<file path="config.mk">
export PLATFORM = ihp-sg13g2
export DESIGN_NAME = score_ctrl
export DESIGN_NICKNAME = d
export VERILOG_FILES = /design/src/rtl/score_pkg.sv /design/src/rtl/score_ctrl_btn_edge.sv /design/src/rtl/score_ctrl.sv
export SDC_FILE = /design/constraint.sdc
export NUM_CORES = 1
export LEC_CHECK = 0
export BUFFER_PORTS_ARGS = -buffer_cell sg13g2_buf_2
export CORE_MARGIN = 24
export CORE_UTILIZATION = 55
export DETAILED_ROUTE_END_ITERATION = 12
export GPL_TIMING_DRIVEN = 0
export PLACE_DENSITY = 0.76
export SYNTH_ARGS = -nofsm -noshare
export SYNTH_HDL_FRONTEND = slang
export SYNTH_HIERARCHICAL = 1
export SYNTH_SLANG_ARGS = --single-unit
</file>
<file path="constraint.sdc">
create_clock -name clk_i -period 2.2 [get_ports clk_i]
set_clock_uncertainty 0.2 [all_clocks]
set_input_delay 0.22 -clock clk_i [delete_from_list [all_inputs] [get_ports clk_i]]
set_output_delay 0.22 -clock clk_i [all_outputs]
set_load 0.01 [all_outputs]
</file>
<file path="src/rtl/score_pkg.sv">
// rtl/score_pkg.sv - shared encodings for the scoreboard game controller
package score_pkg;

    typedef enum logic [1:0] {
        ST_IDLE  = 2'b00,
        ST_PLAY  = 2'b01,
        ST_WON_A = 2'b10,
        ST_WON_B = 2'b11
    } state_t;

    localparam logic TEAM_A = 1'b0;
    localparam logic TEAM_B = 1'b1;
    localparam logic DIR_UP = 1'b1;
    localparam logic DIR_DN = 1'b0;

    localparam int DEF_WIN_SCORE = 11;

endpackage

</file>
<file path="src/rtl/score_ctrl_btn_edge.sv">
// rtl/score_ctrl_btn_edge.sv - button history register with rising-edge pulse
module btn_edge (
    input  logic clk,
    input  logic rst_n,
    input  logic btn,
    output logic pulse
);

    logic btn_q;

    always_ff @(posedge clk or negedge rst_n) begin
        if (!rst_n) begin
            btn_q <= 1'b0;
        end else begin
            btn_q <= btn;
        end
    end

    assign pulse = btn & ~btn_q;

endmodule

</file>
<file path="src/rtl/score_ctrl.sv">
// rtl/score_ctrl.sv - two-team score controller with round-robin update channel
module score_ctrl
    import score_pkg::*;
#(
    parameter int BW        = 7,
    parameter int WIN_SCORE = DEF_WIN_SCORE
) (
    input  logic          clk_i,
    input  logic          rst_i,
    input  logic          start_i,
    input  logic          clr_i,
    input  logic          btn_a_up_i,
    input  logic          btn_a_dn_i,
    input  logic          btn_b_up_i,
    input  logic          btn_b_dn_i,
    input  logic          upd_ready_i,
    output logic          upd_valid_o,
    output logic          upd_team_o,
    output logic          upd_dir_o,
    output logic [BW-1:0] score_a_o,
    output logic [BW-1:0] score_b_o,
    output logic [1:0]    state_o,
    output logic          drop_o
);

    localparam logic [BW-1:0] WIN = BW'(WIN_SCORE);

    logic ev_a_up, ev_a_dn, ev_b_up, ev_b_dn;

    btn_edge u_a_up (.clk(clk_i), .rst_n(rst_i), .btn(btn_a_up_i), .pulse(ev_a_up));
    btn_edge u_a_dn (.clk(clk_i), .rst_n(rst_i), .btn(btn_a_dn_i), .pulse(ev_a_dn));
    btn_edge u_b_up (.clk(clk_i), .rst_n(rst_i), .btn(btn_b_up_i), .pulse(ev_b_up));
    btn_edge u_b_dn (.clk(clk_i), .rst_n(rst_i), .btn(btn_b_dn_i), .pulse(ev_b_dn));

    state_t        state, state_nxt;
    logic          pend_a, pend_b, dir_a, dir_b, rr;
    logic          valid, team, dir, drop;
    logic [BW-1:0] score_a, score_b;

    logic          pend_a_nxt, pend_b_nxt, dir_a_nxt, dir_b_nxt, rr_nxt;
    logic          valid_nxt, team_nxt, dir_nxt, drop_nxt;
    logic [BW-1:0] score_a_nxt, score_b_nxt;
    logic          commit, free, win_a, win_b, gnt_a, gnt_b;

    // A cleared handshake never commits, so clr cannot also trigger a win.
    assign commit = valid & upd_ready_i & ~clr_i;
    assign free   = ~valid | commit;
    assign win_a  = commit & (team == TEAM_A) & (dir == DIR_UP) & ((score_a + BW'(1)) == WIN);
    assign win_b  = commit & (team == TEAM_B) & (dir == DIR_UP) & ((score_b + BW'(1)) == WIN);

    always_ff @(posedge clk_i or negedge rst_i) begin
        if (!rst_i) begin
            state <= ST_IDLE;
        end else begin
            state <= state_nxt;
        end
    end

    always_comb begin
        state_nxt = state;
        case (state)
            ST_IDLE: if (start_i) state_nxt = ST_PLAY;
            ST_PLAY: begin
                if (win_a)      state_nxt = ST_WON_A;
                else if (win_b) state_nxt = ST_WON_B;
            end
            default: ;
        endcase
        if (clr_i) state_nxt = ST_IDLE;
    end

    always_comb begin
        pend_a_nxt  = pend_a;
        pend_b_nxt  = pend_b;
        dir_a_nxt   = dir_a;
        dir_b_nxt   = dir_b;
        rr_nxt      = rr;
        valid_nxt   = valid & ~commit;
        team_nxt    = team;
        dir_nxt     = dir;
        drop_nxt    = 1'b0;
        score_a_nxt = score_a;
        score_b_nxt = score_b;
        gnt_a       = 1'b0;
        gnt_b       = 1'b0;

        if (commit) begin
            if (team == TEAM_A) begin
                if (dir == DIR_UP)        score_a_nxt = score_a + BW'(1);
                else if (score_a != '0)   score_a_nxt = score_a - BW'(1);
            end else begin
                if (dir == DIR_UP)        score_b_nxt = score_b + BW'(1);
                else if (score_b != '0)   score_b_nxt = score_b - BW'(1);
            end
        end

        if (free) begin
            if (pend_a && pend_b) begin
                gnt_a  = (rr == TEAM_B);
                gnt_b  = (rr == TEAM_A);
                rr_nxt = ~rr;
            end else begin
                gnt_a = pend_a;
                gnt_b = pend_b;
            end
        end

        // Down requests are filtered against the post-commit score.
        if (gnt_a) begin
            pend_a_nxt = 1'b0;
            if (dir_a == DIR_UP || score_a_nxt != '0) begin
                valid_nxt = 1'b1;
                team_nxt  = TEAM_A;
                dir_nxt   = dir_a;
            end
        end
        if (gnt_b) begin
            pend_b_nxt = 1'b0;
            if (dir_b == DIR_UP || score_b_nxt != '0) begin
                valid_nxt = 1'b1;
                team_nxt  = TEAM_B;
                dir_nxt   = dir_b;
            end
        end

        if (state == ST_PLAY) begin
            if (ev_a_up ^ ev_a_dn) begin
                if (pend_a) begin
                    drop_nxt = 1'b1;
                end else begin
                    pend_a_nxt = 1'b1;
                    dir_a_nxt  = ev_a_up;
                end
            end
            if (ev_b_up ^ ev_b_dn) begin
                if (pend_b) begin
                    drop_nxt = 1'b1;
                end else begin
                    pend_b_nxt = 1'b1;
                    dir_b_nxt  = ev_b_up;
                end
            end
        end

        if (win_a || win_b) begin
            pend_a_nxt = 1'b0;
            pend_b_nxt = 1'b0;
            valid_nxt  = 1'b0;
        end

        if (clr_i) begin
            pend_a_nxt  = 1'b0;
            pend_b_nxt  = 1'b0;
            valid_nxt   = 1'b0;
            drop_nxt    = 1'b0;
            score_a_nxt = '0;
            score_b_nxt = '0;
        end
    end

    always_ff @(posedge clk_i or negedge rst_i) begin
        if (!rst_i) begin
            pend_a  <= 1'b0;
            pend_b  <= 1'b0;
            dir_a   <= 1'b0;
            dir_b   <= 1'b0;
            rr      <= TEAM_B;
            valid   <= 1'b0;
            team    <= 1'b0;
            dir     <= 1'b0;
            drop    <= 1'b0;
            score_a <= '0;
            score_b <= '0;
        end else begin
            pend_a  <= pend_a_nxt;
            pend_b  <= pend_b_nxt;
            dir_a   <= dir_a_nxt;
            dir_b   <= dir_b_nxt;
            rr      <= rr_nxt;
            valid   <= valid_nxt;
            team    <= team_nxt;
            dir     <= dir_nxt;
            drop    <= drop_nxt;
            score_a <= score_a_nxt;
            score_b <= score_b_nxt;
        end
    end

    assign upd_valid_o = valid;
    assign upd_team_o  = team;
    assign upd_dir_o   = dir;
    assign score_a_o   = score_a;
    assign score_b_o   = score_b;
    assign state_o     = state;
    assign drop_o      = drop;

endmodule

</file>
==> out/results.txt, run 1 <==
The flow ran to the end, and the final reports show no timing, DRC or antenna violations. The net count of the finished layout is 347. Static timing analysis puts the maximum clock frequency at 486 MHz.

The floorplan die width came out at 130 µm. After floorplanning, the core was divided into 21 placement rows. For the final routed database, the setup TNS stands at 0 ns. In the layout the commonest cells are sg13g2_buf_2, sg13g2_buf_1, sg13g2_dfrbpq_1. Total count of max-transition violations in the final report: 0. After detailed placement, the design holds a cell count of 318. The count of buffers added on input and output ports is 28.

Post-detailed-route DRC marker count: 0. The commonest non-fill, non-tap cell in the layout was sg13g2_buf_2. In the detailed route, the total length drawn on Metal4 is 513 µm. The buffer type at the clock tree root was sg13g2_buf_4. TritonCTS built the clock tree.

The power per cell area came out at 317 nW/µm². Setup violations remaining at the end of the flow were counted as 0. For the post-synthesis cell area, the log shows 3720 µm². The via count of the first global-routing pass was 2182. The number of antenna diodes in the final layout is 0.

Sorting the synthesized cells by area gives the leading types as sg13g2_dfrbpq_1, sg13g2_nor3_1, sg13g2_nor2_1. After routing the design area is 4440 µm². Synthesis instantiated 32 different standard cells from the library. After clock tree synthesis, the clock-pin slew on the worst setup and hold paths is 0.04 ns. For this run, the total global-route usage over all layers was measured as 6.76%. The post-route netlist has 18.9% of its cells at a drive strength greater than 1. The number of max-fanout violations in the final report was 0; the number of DRC markers after the initial detailed-route iteration was 143.

The sequential share of the synthesized area came out at 38.2%. In this run the worst path has a maximum fanout of 8. Total nets after synthesis: 273. The final cell count without fillers is 339. The cell that appears most often on the critical path is sg13g2_buf_2. The number of clock buffers inserted by TritonCTS is 9. The tightest hold path in the finished design has a slack of 0.0936 ns.

In this run, synthesis produced a sequential element count of 29. The height of the die is 130 µm. The worst setup path is launched from a flop. In this design, the stage delay of the slowest critical-path cell is 0.22 ns. The longest clock path from root to sink contains 2 buffers.

The run gives 17000 µm² as the die area. Walking the worst path, the cells encountered are nand3b_1 -> buf_2 -> buf_1 -> buf_4 -> buf_2 -> nor2_1 -> nand4_1 -> o21ai_1 -> nand4_1 -> buf_2 -> a221oi_1 -> nand2b_1. The number of tap cells added at floorplan was 0. Using the TritonRoute via totals, the vias-per-cell ratio works out to 6.60.

Once the floorplan was initialized, standard cells occupied 57.1% of the core. The max-slew headroom at the worst pin is 89.1%, and the global-route wire length before repair is 13300 µm. The run gives 3 as the H-tree depth. On the critical path, the stage with the largest delay is an instance of sg13g2_dfrbpq_1.

Cell accounting for the most synthesized area: sg13g2_dfrbpq_1. The number of clock sinks was 29. The logs give -0.0110 ns for the worst slack at placement and 0 for the initial antenna violation count. In the synthesized netlist, the number of instances is 264.

The worst-case IR drop observed on VDD is 2.36 mV. The tools report the number of placed I/O pins as 29. The tool flagged a number of max-cap violations equal to 0.

Yosys printed 7 warnings. STA classifies the critical path endpoint as a flop. After synthesis, the largest area contributor takes up 38.2% of total cell area.

The routability congestion estimate from global placement came out at 0.510. The critical path is of the flop to flop type. After detailed routing, the total wire length is 8360 µm. The post-DP HPWL came out at 6370 µm. The post-layout minimum cycle time was 2.06 ns; the number of vias after detailed routing was 2236. The required time of the critical path came out at 2.10 ns.

At the pin with the least slew margin, the transition time is 0.272 ns. The tools report the insertion delay of the later-clocked pin in the worst-skew pair as 0.22 ns. Number of endpoints with negative hold slack in the final report: 0. In this run the mean area of a mapped cell was 14.1 µm². The detail-routed net length per standard cell is 24.7 µm, and the maximum number of pins on one net before global-route repair is 9. The floorplan step defined a core boundary enclosing 6520 µm². Summed over all cells, the static leakage comes to 152 nW.

The total overflow reported by the global router was 0; the Metal3 wirelength from detailed routing was 3660 µm. The min-delay analysis places its worst path in the category flop to flop. Setup repair after global routing left no endpoint under its margin. For this block, wires on Metal2 add up to 4170 µm.

The worst-case setup margin in the final layout was 0.141 ns; the ratio of final minimum period to clock period was 93.6%. The arrival time of data at the critical path endpoint is 1.96 ns. The post-placement cell area came out at 4160 µm². For the number of routed nets with antenna violations, the log shows 0. The post-synthesis to final-layout area growth was 19.3%; the iteration count of the initial detailed-routing pass was 4.
-- timing repair --
action,CTS,global route
endpoints found under the hold margin,5,0
setup endpoints to repair,0,2
hold buffers,6,0
setup buffers,0,3
gates resized for setup,0,2
-- final cells by class --
class	count	area (µm²)
buffer	19	191
clock buffer	9	131
clock inverter	3	16.3
fill	334	2080
inverter	14	79.8
multi-input combinational	202	2030
sequential	29	1420
timing repair buffer	63	570
-- Yosys cell counts --
library cell / instances
sg13g2_a22oi_1: 8
sg13g2_nor2b_2: 5
sg13g2_nor4_1: 8
sg13g2_or4_1: 5
sg13g2_a221oi_1: 9
sg13g2_or2_1: 2
sg13g2_nand3_1: 9
sg13g2_nand4_1: 8
sg13g2_mux2_1: 6
sg13g2_xnor2_1: 1
sg13g2_and4_1: 4
sg13g2_buf_1: 4
sg13g2_o21ai_1: 16
sg13g2_buf_8: 1
sg13g2_nand2_1: 16
sg13g2_and2_1: 6
sg13g2_a21o_1: 3
sg13g2_inv_1: 12
sg13g2_nor2b_1: 6
sg13g2_nor3_1: 27
sg13g2_nor2_1: 26
sg13g2_or3_1: 2
sg13g2_inv_2: 2
sg13g2_a21oi_1: 19
sg13g2_buf_2: 12
sg13g2_and3_1: 3
sg13g2_buf_4: 2
sg13g2_xor2_1: 2
sg13g2_nand2b_1: 7
sg13g2_dfrbpq_1: 29
sg13g2_nand3b_1: 3
sg13g2_nand2_2: 1
-- cell families (layout without fill, tap and decap cells) --
family,count (synthesis),after routing,share of synthesized area [%]
AO/OA/AOI/OAI,55,55,15.4
flip-flops,29,29,38.2
buffers and inverters,33,108,7.27
XOR/XNOR,3,3,1.17
multiplexers,6,6,2.93
AND/OR/NAND/NOR,138,138,35.0
-- where the power goes --
group | internal [mW] | switching [mW] | total, mW
sequential | 0.763 | 0.0286 | 0.792
combinational | 0.124 | 0.203 | 0.326
clock | 0.153 | 0.134 | 0.287
-- metrics by stage --
stage	total power, mW	util (%)
2_1_floorplan	0.975	-
3_3_place_gp	1.07	61.0
5_1_grt	1.47	68.1
4_1_cts	1.40	67.6
3_5_place_dp	1.11	63.9
6_report	1.41	68.1
-- final timing paths --
| check | slack (ns) | from | endpoint | cells past startpoint |
|---|---|---|---|---|
| worst min-delay path | 0.09 | rr | rr | 1 |
| max in group asynchronous | 1.27 | rst_i | pend_a | 3 |
| min in group asynchronous | 0.16 | rst_i | score_a_o[6] | 2 |
| worst max-delay path | 0.14 | upd_valid_o | upd_dir_o | 12 |
| worst min register to register | 0.09 | rr | rr | 1 |
| worst max register to register | 0.14 | upd_valid_o | upd_dir_o | 12 |
-- state kept, by name, summed over array words and instances (netlist names) --
register	flops
score_b_o	7
u_b_up/btn_q	1
u_b_dn/btn_q	1
u_a_up/btn_q	1
dir_a	1
pend_b	1
rr	1
dir_b	1
u_a_dn/btn_q	1
upd_team_o	1
pend_a	1
state_o	2
upd_dir_o	1
drop_o	1
score_a_o	7
upd_valid_o	1
-- critical path, delay by kind of cell, from the launching register on --
kind	cells	cell delay [ns]
simple gates	5	0.69
buf+inv	5	0.59
flops	1	0.22
compound gates	2	0.22
-- routing by layer --
metal   track usage (%)  vias to the layer above  part of all wire, %
Metal5                0                        -                 0.24
Metal1                -                     1126                    -
Metal3             10.7                       88                   44
Metal2             17.0                     1020                   50
Metal4            0.133                        2                  6.1
Note: power is estimated with default switching activity, not from simulation.
==> run 2, diff against run 1 <==
--- a/config.mk
+++ b/config.mk
@@ -11,6 +11,7 @@
 export DETAILED_ROUTE_END_ITERATION = 12
 export GPL_TIMING_DRIVEN = 0
 export PLACE_DENSITY = 0.76
+export SKIP_LAST_GASP = 1
 export SYNTH_ARGS = -nofsm -noshare
 export SYNTH_HDL_FRONTEND = slang
 export SYNTH_HIERARCHICAL = 1
==> constraint.sdc (replaced) <==
create_clock -name clk_i -period 2.35 [get_ports clk_i]
set_clock_uncertainty 0.2 [all_clocks]
set_input_delay 0.235 -clock clk_i [delete_from_list [all_inputs] [get_ports clk_i]]
set_output_delay 0.235 -clock clk_i [all_outputs]
set_load 0.01 [all_outputs]
==> run 2 against run 1 <==
Clock-buffer cell count is the same. Sequential share of layout area rose by 0.33 points. Utilization fell by 0.70 points. First-iteration DRC count down 6.3%. Fmax is 4.1% lower. Largest cell class unchanged. Highest routed layer unchanged.
==> out/results.txt, run 2 (synthesized netlist as in run 1, its figures left out) <==
For the fmax, the log shows 466 MHz (-4.1%). The tools report the number of tap cells added at floorplan as 0 (unchanged). The run gives 3680 µm (+0.66%) as the Metal3 wirelength from detailed routing. The logs give 0 (unchanged) for the post-detailed-route DRC marker count and 155 nW (+2.0%) for the static leakage. The required time of the critical path is 2.25 ns (+0.15 ns), and the ratio of final minimum period to clock period is 91.4% (-2.2 points).

The max-cap violation count is 0 (unchanged). In the layout the commonest cells are sg13g2_buf_2, sg13g2_buf_1, sg13g2_dfrbpq_1. Final standard cell utilization of the core: 67.4% (-0.70 points).

The total Metal4 wirelength after detailed routing was 404 µm (-21%). Setup repair after global routing left no endpoint under its margin. Cell count after placement: 318 (unchanged). The share of total power in the clock network was 20.5% (about the same); the global-route wire length before repair was 13200 µm (-0.43%). The post-DP HPWL was 6370 µm (unchanged); the switching portion of total power was 26.1% (+0.072 points).

TritonCTS built the clock tree. The number of vias after detailed routing was 2226 (-0.45%). The run gives 9 (unchanged) as the number of clock buffers inserted by TritonCTS. The post-route Metal2 wirelength was 4150 µm (-0.41%). The worst slack at placement is 0.124 ns (+0.135 ns), and the total overflow reported by the global router is 0 (unchanged).

The run gives 0 (unchanged) as the number of endpoints with negative hold slack in the final report. The via count of the first global-routing pass was 2172 (-0.46%). Max-slew headroom at the worst pin: 89.5% (+0.33 points). The floorplan die width is 130 µm (unchanged), and the total number of placement rows is 21 (unchanged). The die area is 17000 µm² (unchanged). The buffer type at the clock tree root was sg13g2_buf_4. The final instance area is 4390 µm² (-1.0%), and the post-layout minimum cycle time is 2.15 ns (+0.0877 ns). The starting density of the core was 57.1% (unchanged). The number of nets in the final layout is 343 (-1.2%), and the routability congestion estimate from global placement is 0.510 (unchanged). The height of the die is 130 µm (unchanged), and the number of placed I/O pins is 29 (unchanged). The number of clock sinks is 29 (unchanged), and the combinational power share is 22.8% (-0.4 points).

The run gives 9 (unchanged) as the maximum number of pins on one net before global-route repair. The run gives 2.05 ns (+0.09 ns) as the arrival time of data at the critical path endpoint. The core region area is 6520 µm² (unchanged), and the share of post-route cells with drive strength above 1 is 17.9% (-0.97 points).

The power per cell area is 298 nW/µm² (-6.0%), and the transition time at the pin with the least slew margin is 0.264 ns (-0.00820 ns). The tools report the post-placement cell area as 4160 µm² (unchanged). For the net switching power, the log shows 341 µW (-6.7%). The start-to-end type of the worst setup path was flop to flop. Final sum of negative setup slack: 0 ns (unchanged).

The worst setup path is captured at a flop. The sequential share of power was 56.7% (+0.4 points). The worst setup path is launched from a flop. The post-detailed-route via-to-cell ratio was 6.64 (+0.74%); the insertion delay of the later-clocked pin in the worst-skew pair was 0.22 ns (about the same).

The H-tree depth was 3 (unchanged). The number of routed nets with antenna violations was 0 (unchanged); the detail-routed net length per standard cell was 24.7 µm (about the same). The logs give 4 (unchanged) for the iteration count of the initial detailed-routing pass and 0 (unchanged) for the number of max-fanout violations in the final report. The run gives 134 (-6.3%) as the number of DRC markers after the initial detailed-route iteration.

For the number of buffers on the longest clock path, the log shows 2 (unchanged). The run gives 8260 µm (-1.2%) as the total wire length. The run gives 2.48 mV (+4.9%) as the peak supply drop. The worst hold path belongs to the class primary input to flop. Highest net fanout along the worst path: 8 (unchanged).

The design internal power is 967 µW (-7.1%). The commonest non-fill, non-tap cell in the layout is sg13g2_buf_2. Number of antenna cells inserted: 0 (unchanged). The logs give 0 (unchanged) for the post-CTS setup buffer count and 0.203 ns (+0.0623 ns) for the worst-case setup margin in the final layout. The tools report the final-layout fill cell count as 334 (unchanged). The area growth from synthesis to layout is 18.0%. The clock-pin slew on the worst setup and hold paths came out at 0.04 ns (about the same).

The total count of max-transition violations in the final report was 0 (unchanged); the count of port buffers added during placement was 28 (unchanged). The run gives 0 (unchanged) as the final count of negative-setup-slack endpoints. The highest signal layer in the routed design was Metal5.

For the initial antenna violation count, the log shows 0 (unchanged). For the final-layout worst hold slack, the log shows 0.0253 ns (-0.0683 ns). The run gives 6.74% (-0.023 points) as the total track usage. The run finished with clean final reports. The overall power of the completed layout was 1.31 mW (-7.0%). The final cell count without fillers came out at 335 (-1.2%).
-- run 2: cell types whose count changed in the layout (fill, tap and decap cells not counted) --
cell                  previous run  this run
sg13g2_buf_1                    29        30
sg13g2_buf_2                    44        40
sg13g2_dlygate4sd3_1             6         5
-- run 2: what timing repair did --
item	in CTS	in global routing
gates resized for setup	0	0
hold buffers	5	0
endpoints found under the setup margin	0	0
hold endpoints to repair	5	0
-- run 2: worst max-delay path, cell delays in order, from the launching register on --
cell	delay [ns]
sg13g2_dfrbpq_1	0.22
sg13g2_nand3b_1	0.10
sg13g2_buf_2	0.09
sg13g2_buf_1	0.14
sg13g2_buf_4	0.12
sg13g2_buf_1	0.16
sg13g2_nor4_1	0.14
sg13g2_a221oi_1	0.14
sg13g2_a221oi_1	0.17
sg13g2_nand4_1	0.24
sg13g2_a221oi_1	0.20
sg13g2_nand2b_1	0.10
-- run 2: area by class of cell --
type	count	area [µm²]	share of cell area (%)
plain buffers	19	191	4.34
clock buffers	9	131	2.98
clock inverters	3	16.3	0.372
inverters	14	79.8	1.82
multi-input cells	202	2030	46.2
flip-flops and latches	29	1420	32.4
repair buffers	59	524	11.9
-- run 2: metal layers --
metal / GRT usage [%] / vias up
Metal5: 0 / -
Metal4: 0.133 / 4
Metal3: 10.7 / 82
Metal2: 16.9 / 1021
Metal1: - / 1119
-- run 2: worst paths after layout --
kind	slack [ns]	cells past startpoint	endpoint	from
worst max-delay path	0.20	11	upd_dir_o	upd_valid_o
worst min-delay path	0.03	3	state_o[0]	clr_i
worst max register to register	0.20	11	upd_dir_o	upd_valid_o
worst min register to register	0.09	1	rr	rr
max in group asynchronous	1.41	3	pend_a	rst_i
min in group asynchronous	0.18	2	score_a_o[6]	rst_i
-- run 2: power groups by stage --
stage          logic [mW]  registers, mW  clock network, mW
6_report            0.298          0.742              0.268
5_1_grt             0.325          0.745              0.294
4_1_cts             0.293          0.741              0.274
3_5_place_dp        0.287          0.748                  0
3_3_place_gp        0.258          0.747                  0
2_1_floorplan       0.166          0.747                  0
==> run 3, diff against run 2 <==
--- a/config.mk
+++ b/config.mk
@@ -7,10 +7,10 @@
 export LEC_CHECK = 0
 export BUFFER_PORTS_ARGS = -buffer_cell sg13g2_buf_2
 export CORE_MARGIN = 24
-export CORE_UTILIZATION = 55
+export CORE_UTILIZATION = 53
 export DETAILED_ROUTE_END_ITERATION = 12
 export GPL_TIMING_DRIVEN = 0
-export PLACE_DENSITY = 0.76
+export PLACE_DENSITY = 0.77
 export SKIP_LAST_GASP = 1
 export SYNTH_ARGS = -nofsm -noshare
 export SYNTH_HDL_FRONTEND = slang
==> constraint.sdc (replaced) <==
create_clock -name clk_i -period 1.76 [get_ports clk_i]
set_clock_uncertainty 0.2 [all_clocks]
set_input_delay 0.176 -clock clk_i [delete_from_list [all_inputs] [get_ports clk_i]]
set_output_delay 0.176 -clock clk_i [all_outputs]
set_load 0.01 [all_outputs]
==> run 3 against run 2 <==
The flow now finishes with violations (negative setup slack). Die area increased by 2.4%. Clock power increased by 35%. Utilization increased by 9.9 points. Critical path type unchanged. Largest cell class unchanged. Highest routed layer unchanged.
==> out/results.txt, run 3 (synthesized netlist as in run 1, its figures left out) <==
The count of port buffers added during placement works out to 28 (unchanged). For the number of nets in the final layout, the log shows 394 (+15%). The tree is rooted in a sg13g2_buf_4.

The logs give 9 (unchanged) for the number of clock buffers inserted by TritonCTS and 10300 µm (+25%) for the total wire length. Global-route wire length before repair: 14900 µm (+13%). The insertion delay of the later-clocked pin in the worst-skew pair came out at 0.22 ns (about the same). The logs give 386 (+15%) for the final cell count without fillers and 0 (unchanged) for the total overflow reported by the global router. The run gives 21 (unchanged) as the total number of placement rows. Via count of the first global-routing pass: 2338 (+7.6%).

The post-route Metal2 wirelength is 4910 µm (+18%). The final sum of negative setup slack came out at -0.223 ns (-0.223 ns). The core region area came out at 6630 µm² (+1.8%). The run finished, with violations left. The static leakage was 136 nW (-12%); the worst-case setup margin in the final layout was -0.0946 ns (-0.297 ns). For the final-layout fill cell count, the log shows 272 (-19%). The library cells used most frequently in the layout, excluding fill and tap cells, are sg13g2_buf_1, sg13g2_buf_2, sg13g2_nor2_1. The max-slew headroom at the worst pin was 89.6% (+0.15 points). The initial antenna violation count was 0 (unchanged); the highest net fanout along the worst path was 8 (unchanged).

The floorplan die width came out at 132 µm (+1.2%). The number of tap cells added at floorplan is 0 (unchanged). The share of post-route cells with drive strength above 1 was 25.6% (+7.7 points); the number of max-fanout violations in the final report was 0 (unchanged). The detail-routed net length per standard cell was 26.8 µm (+8.7%). The post-synthesis to final-layout area growth is 37.8%. Setup repair after global routing could not meet its margin everywhere. For the routability congestion estimate from global placement, the log shows 0.495 (-2.9%). The run gives 1.76 ns (-0.29 ns) as the arrival time of data at the critical path endpoint. The final count of negative-setup-slack endpoints is 3 (+3), and the final-layout worst hold slack is 0.101 ns (+0.0756 ns). The height of the die works out to 132 µm (+1.2%). The worst setup path is captured at a flop.

The post-DP HPWL is 6590 µm (+3.4%). The kind of start point of the critical path was a flop. The total Metal4 wirelength after detailed routing is 993 µm (+150%), and the post-layout minimum cycle time is 1.85 ns (-0.293 ns). The tools report the cell count after placement as 318 (unchanged).

The number of antenna cells inserted was 0 (unchanged). The number of placed I/O pins is 29 (unchanged), and the number of buffers on the longest clock path is 2 (unchanged). The number of vias after detailed routing is 2621 (+18%). The logs give 1.66 ns (-0.59 ns) for the required time of the critical path and 0 (unchanged) for the max-cap violation count. The tools report the Metal3 wirelength from detailed routing as 4430 µm (+20%). The power per cell area came out at 370 nW/µm² (+24%). For the maximum number of pins on one net before global-route repair, the log shows 9 (unchanged). Number of DRC markers after the initial detailed-route iteration: 306 (+130%).

H-tree depth: 3 (unchanged). For the number of clock sinks, the log shows 29 (unchanged). The tools report the iteration count of the initial detailed-routing pass as 4 (unchanged). The path class of the tightest hold or removal check is flop to flop. The worst slack at placement was -0.408 ns (-0.532 ns). By startpoint and endpoint, the worst setup path is classified as flop to flop. Leaving out fill and tap cells, the most frequent cell in the layout is sg13g2_buf_1. The logs give 17400 µm² (+2.4%) for the die area and 3.56 mV (+44%) for the peak supply drop. The logs give 56.1% (-0.98 points) for the starting density of the core and 0 (unchanged) for the total count of max-transition violations in the final report. The transition time at the pin with the least slew margin works out to 0.260 ns (-0.00376 ns). The run gives 0 (unchanged) as the post-detailed-route DRC marker count. The run gives 539 MHz (+16%) as the fmax. The checks that failed: negative setup slack. For the final standard cell utilization of the core, the log shows 77.3% (+9.9 points). TritonCTS built the clock tree.

The ratio of final minimum period to clock period came out at 105% (+14 points). Number of routed nets with antenna violations: 0 (unchanged). The clock-pin slew on the worst setup and hold paths works out to 0.04 ns (about the same). The post-detailed-route via-to-cell ratio was 6.79 (+2.2%); the number of endpoints with negative hold slack in the final report was 0 (unchanged). The run gives 7.47% (+0.73 points) as the total track usage.
run 3: changes by cell type in the layout (fill, tap and decap cells not counted), moves of 4 or more:
cell,change
sg13g2_buf_1,+32
sg13g2_buf_8,+7
sg13g2_nor3_1,-4
sg13g2_dfrbpq_2,+8
sg13g2_buf_2,+5
sg13g2_nor4_2,+6
sg13g2_dfrbpq_1,-8
sg13g2_buf_4,+4
sg13g2_nor3_2,+4
sg13g2_nor4_1,-6
run 3: per-layer routing:
layer	part of all wire (%)	global-route usage, %
Metal5	0.058	0
Metal4	9.6	0.132
Metal3	43	12.2
Metal2	47	18.3
run 3: area by class of cell:
type	instances	area (µm²)	area share [%]
clock inverters	3	16.3	0.319
flip-flops and latches	29	1440	28.0
multi-input cells	202	2140	41.7
inverters	14	83.5	1.63
clock buffers	9	131	2.55
plain buffers	16	227	4.43
repair buffers	113	1100	21.4
run 3: timing repair:
action / 4_1_cts / 5_1_grt
pin swaps: 15 / 20
hold endpoints to repair: 6 / 0
endpoints found under the setup margin: 4 / 4
setup buffers: 27 / 29
gates cloned: 0 / 0
gates resized for setup: 43 / 24
hold buffers: 6 / 0
run 3: path summary, 6_finish.rpt:
path,startpoint,endpoint,slack (ns),cells past startpoint
setup / recovery,score_b_o[0],upd_valid_o,-0.09,10
max in group asynchronous,rst_i,pend_b,0.67,4
setup reg to reg,score_b_o[0],upd_valid_o,-0.09,10
hold / removal,rr,rr,0.10,1
hold reg to reg,rr,rr,0.10,1
min in group asynchronous,rst_i,score_b_o[4],0.12,2
run 3: through the flow:
| step | total power, mW | area, µm² |
|---|---|---|
| 6_report | 1.90 | 5120 |
| 5_1_grt | 1.96 | 5120 |
| 4_1_cts | 1.81 | 4790 |
| 3_5_place_dp | 1.38 | 4160 |
| 3_3_place_gp | 1.34 | 3970 |
| 2_1_floorplan | 1.22 | 3720 |
run 3: worst max-delay path, stage by stage, from the launching register on:
cell,delay (ns)
sg13g2_dfrbpq_2,0.22
sg13g2_buf_8,0.09
sg13g2_buf_4,0.11
sg13g2_nand4_1,0.13
sg13g2_and3_1,0.13
sg13g2_a221oi_1,0.17
sg13g2_and4_1,0.22
sg13g2_nand4_1,0.19
sg13g2_buf_1,0.13
sg13g2_a22oi_1,0.10
sg13g2_a21oi_1,0.08
run 3: power breakdown:
part	switching [mW]	total (mW)	internal, mW
Sequential	0.0414	0.999	0.958
Combinational	0.304	0.536	0.232
Clock	0.172	0.363	0.192
Total	0.517	1.90	1.38
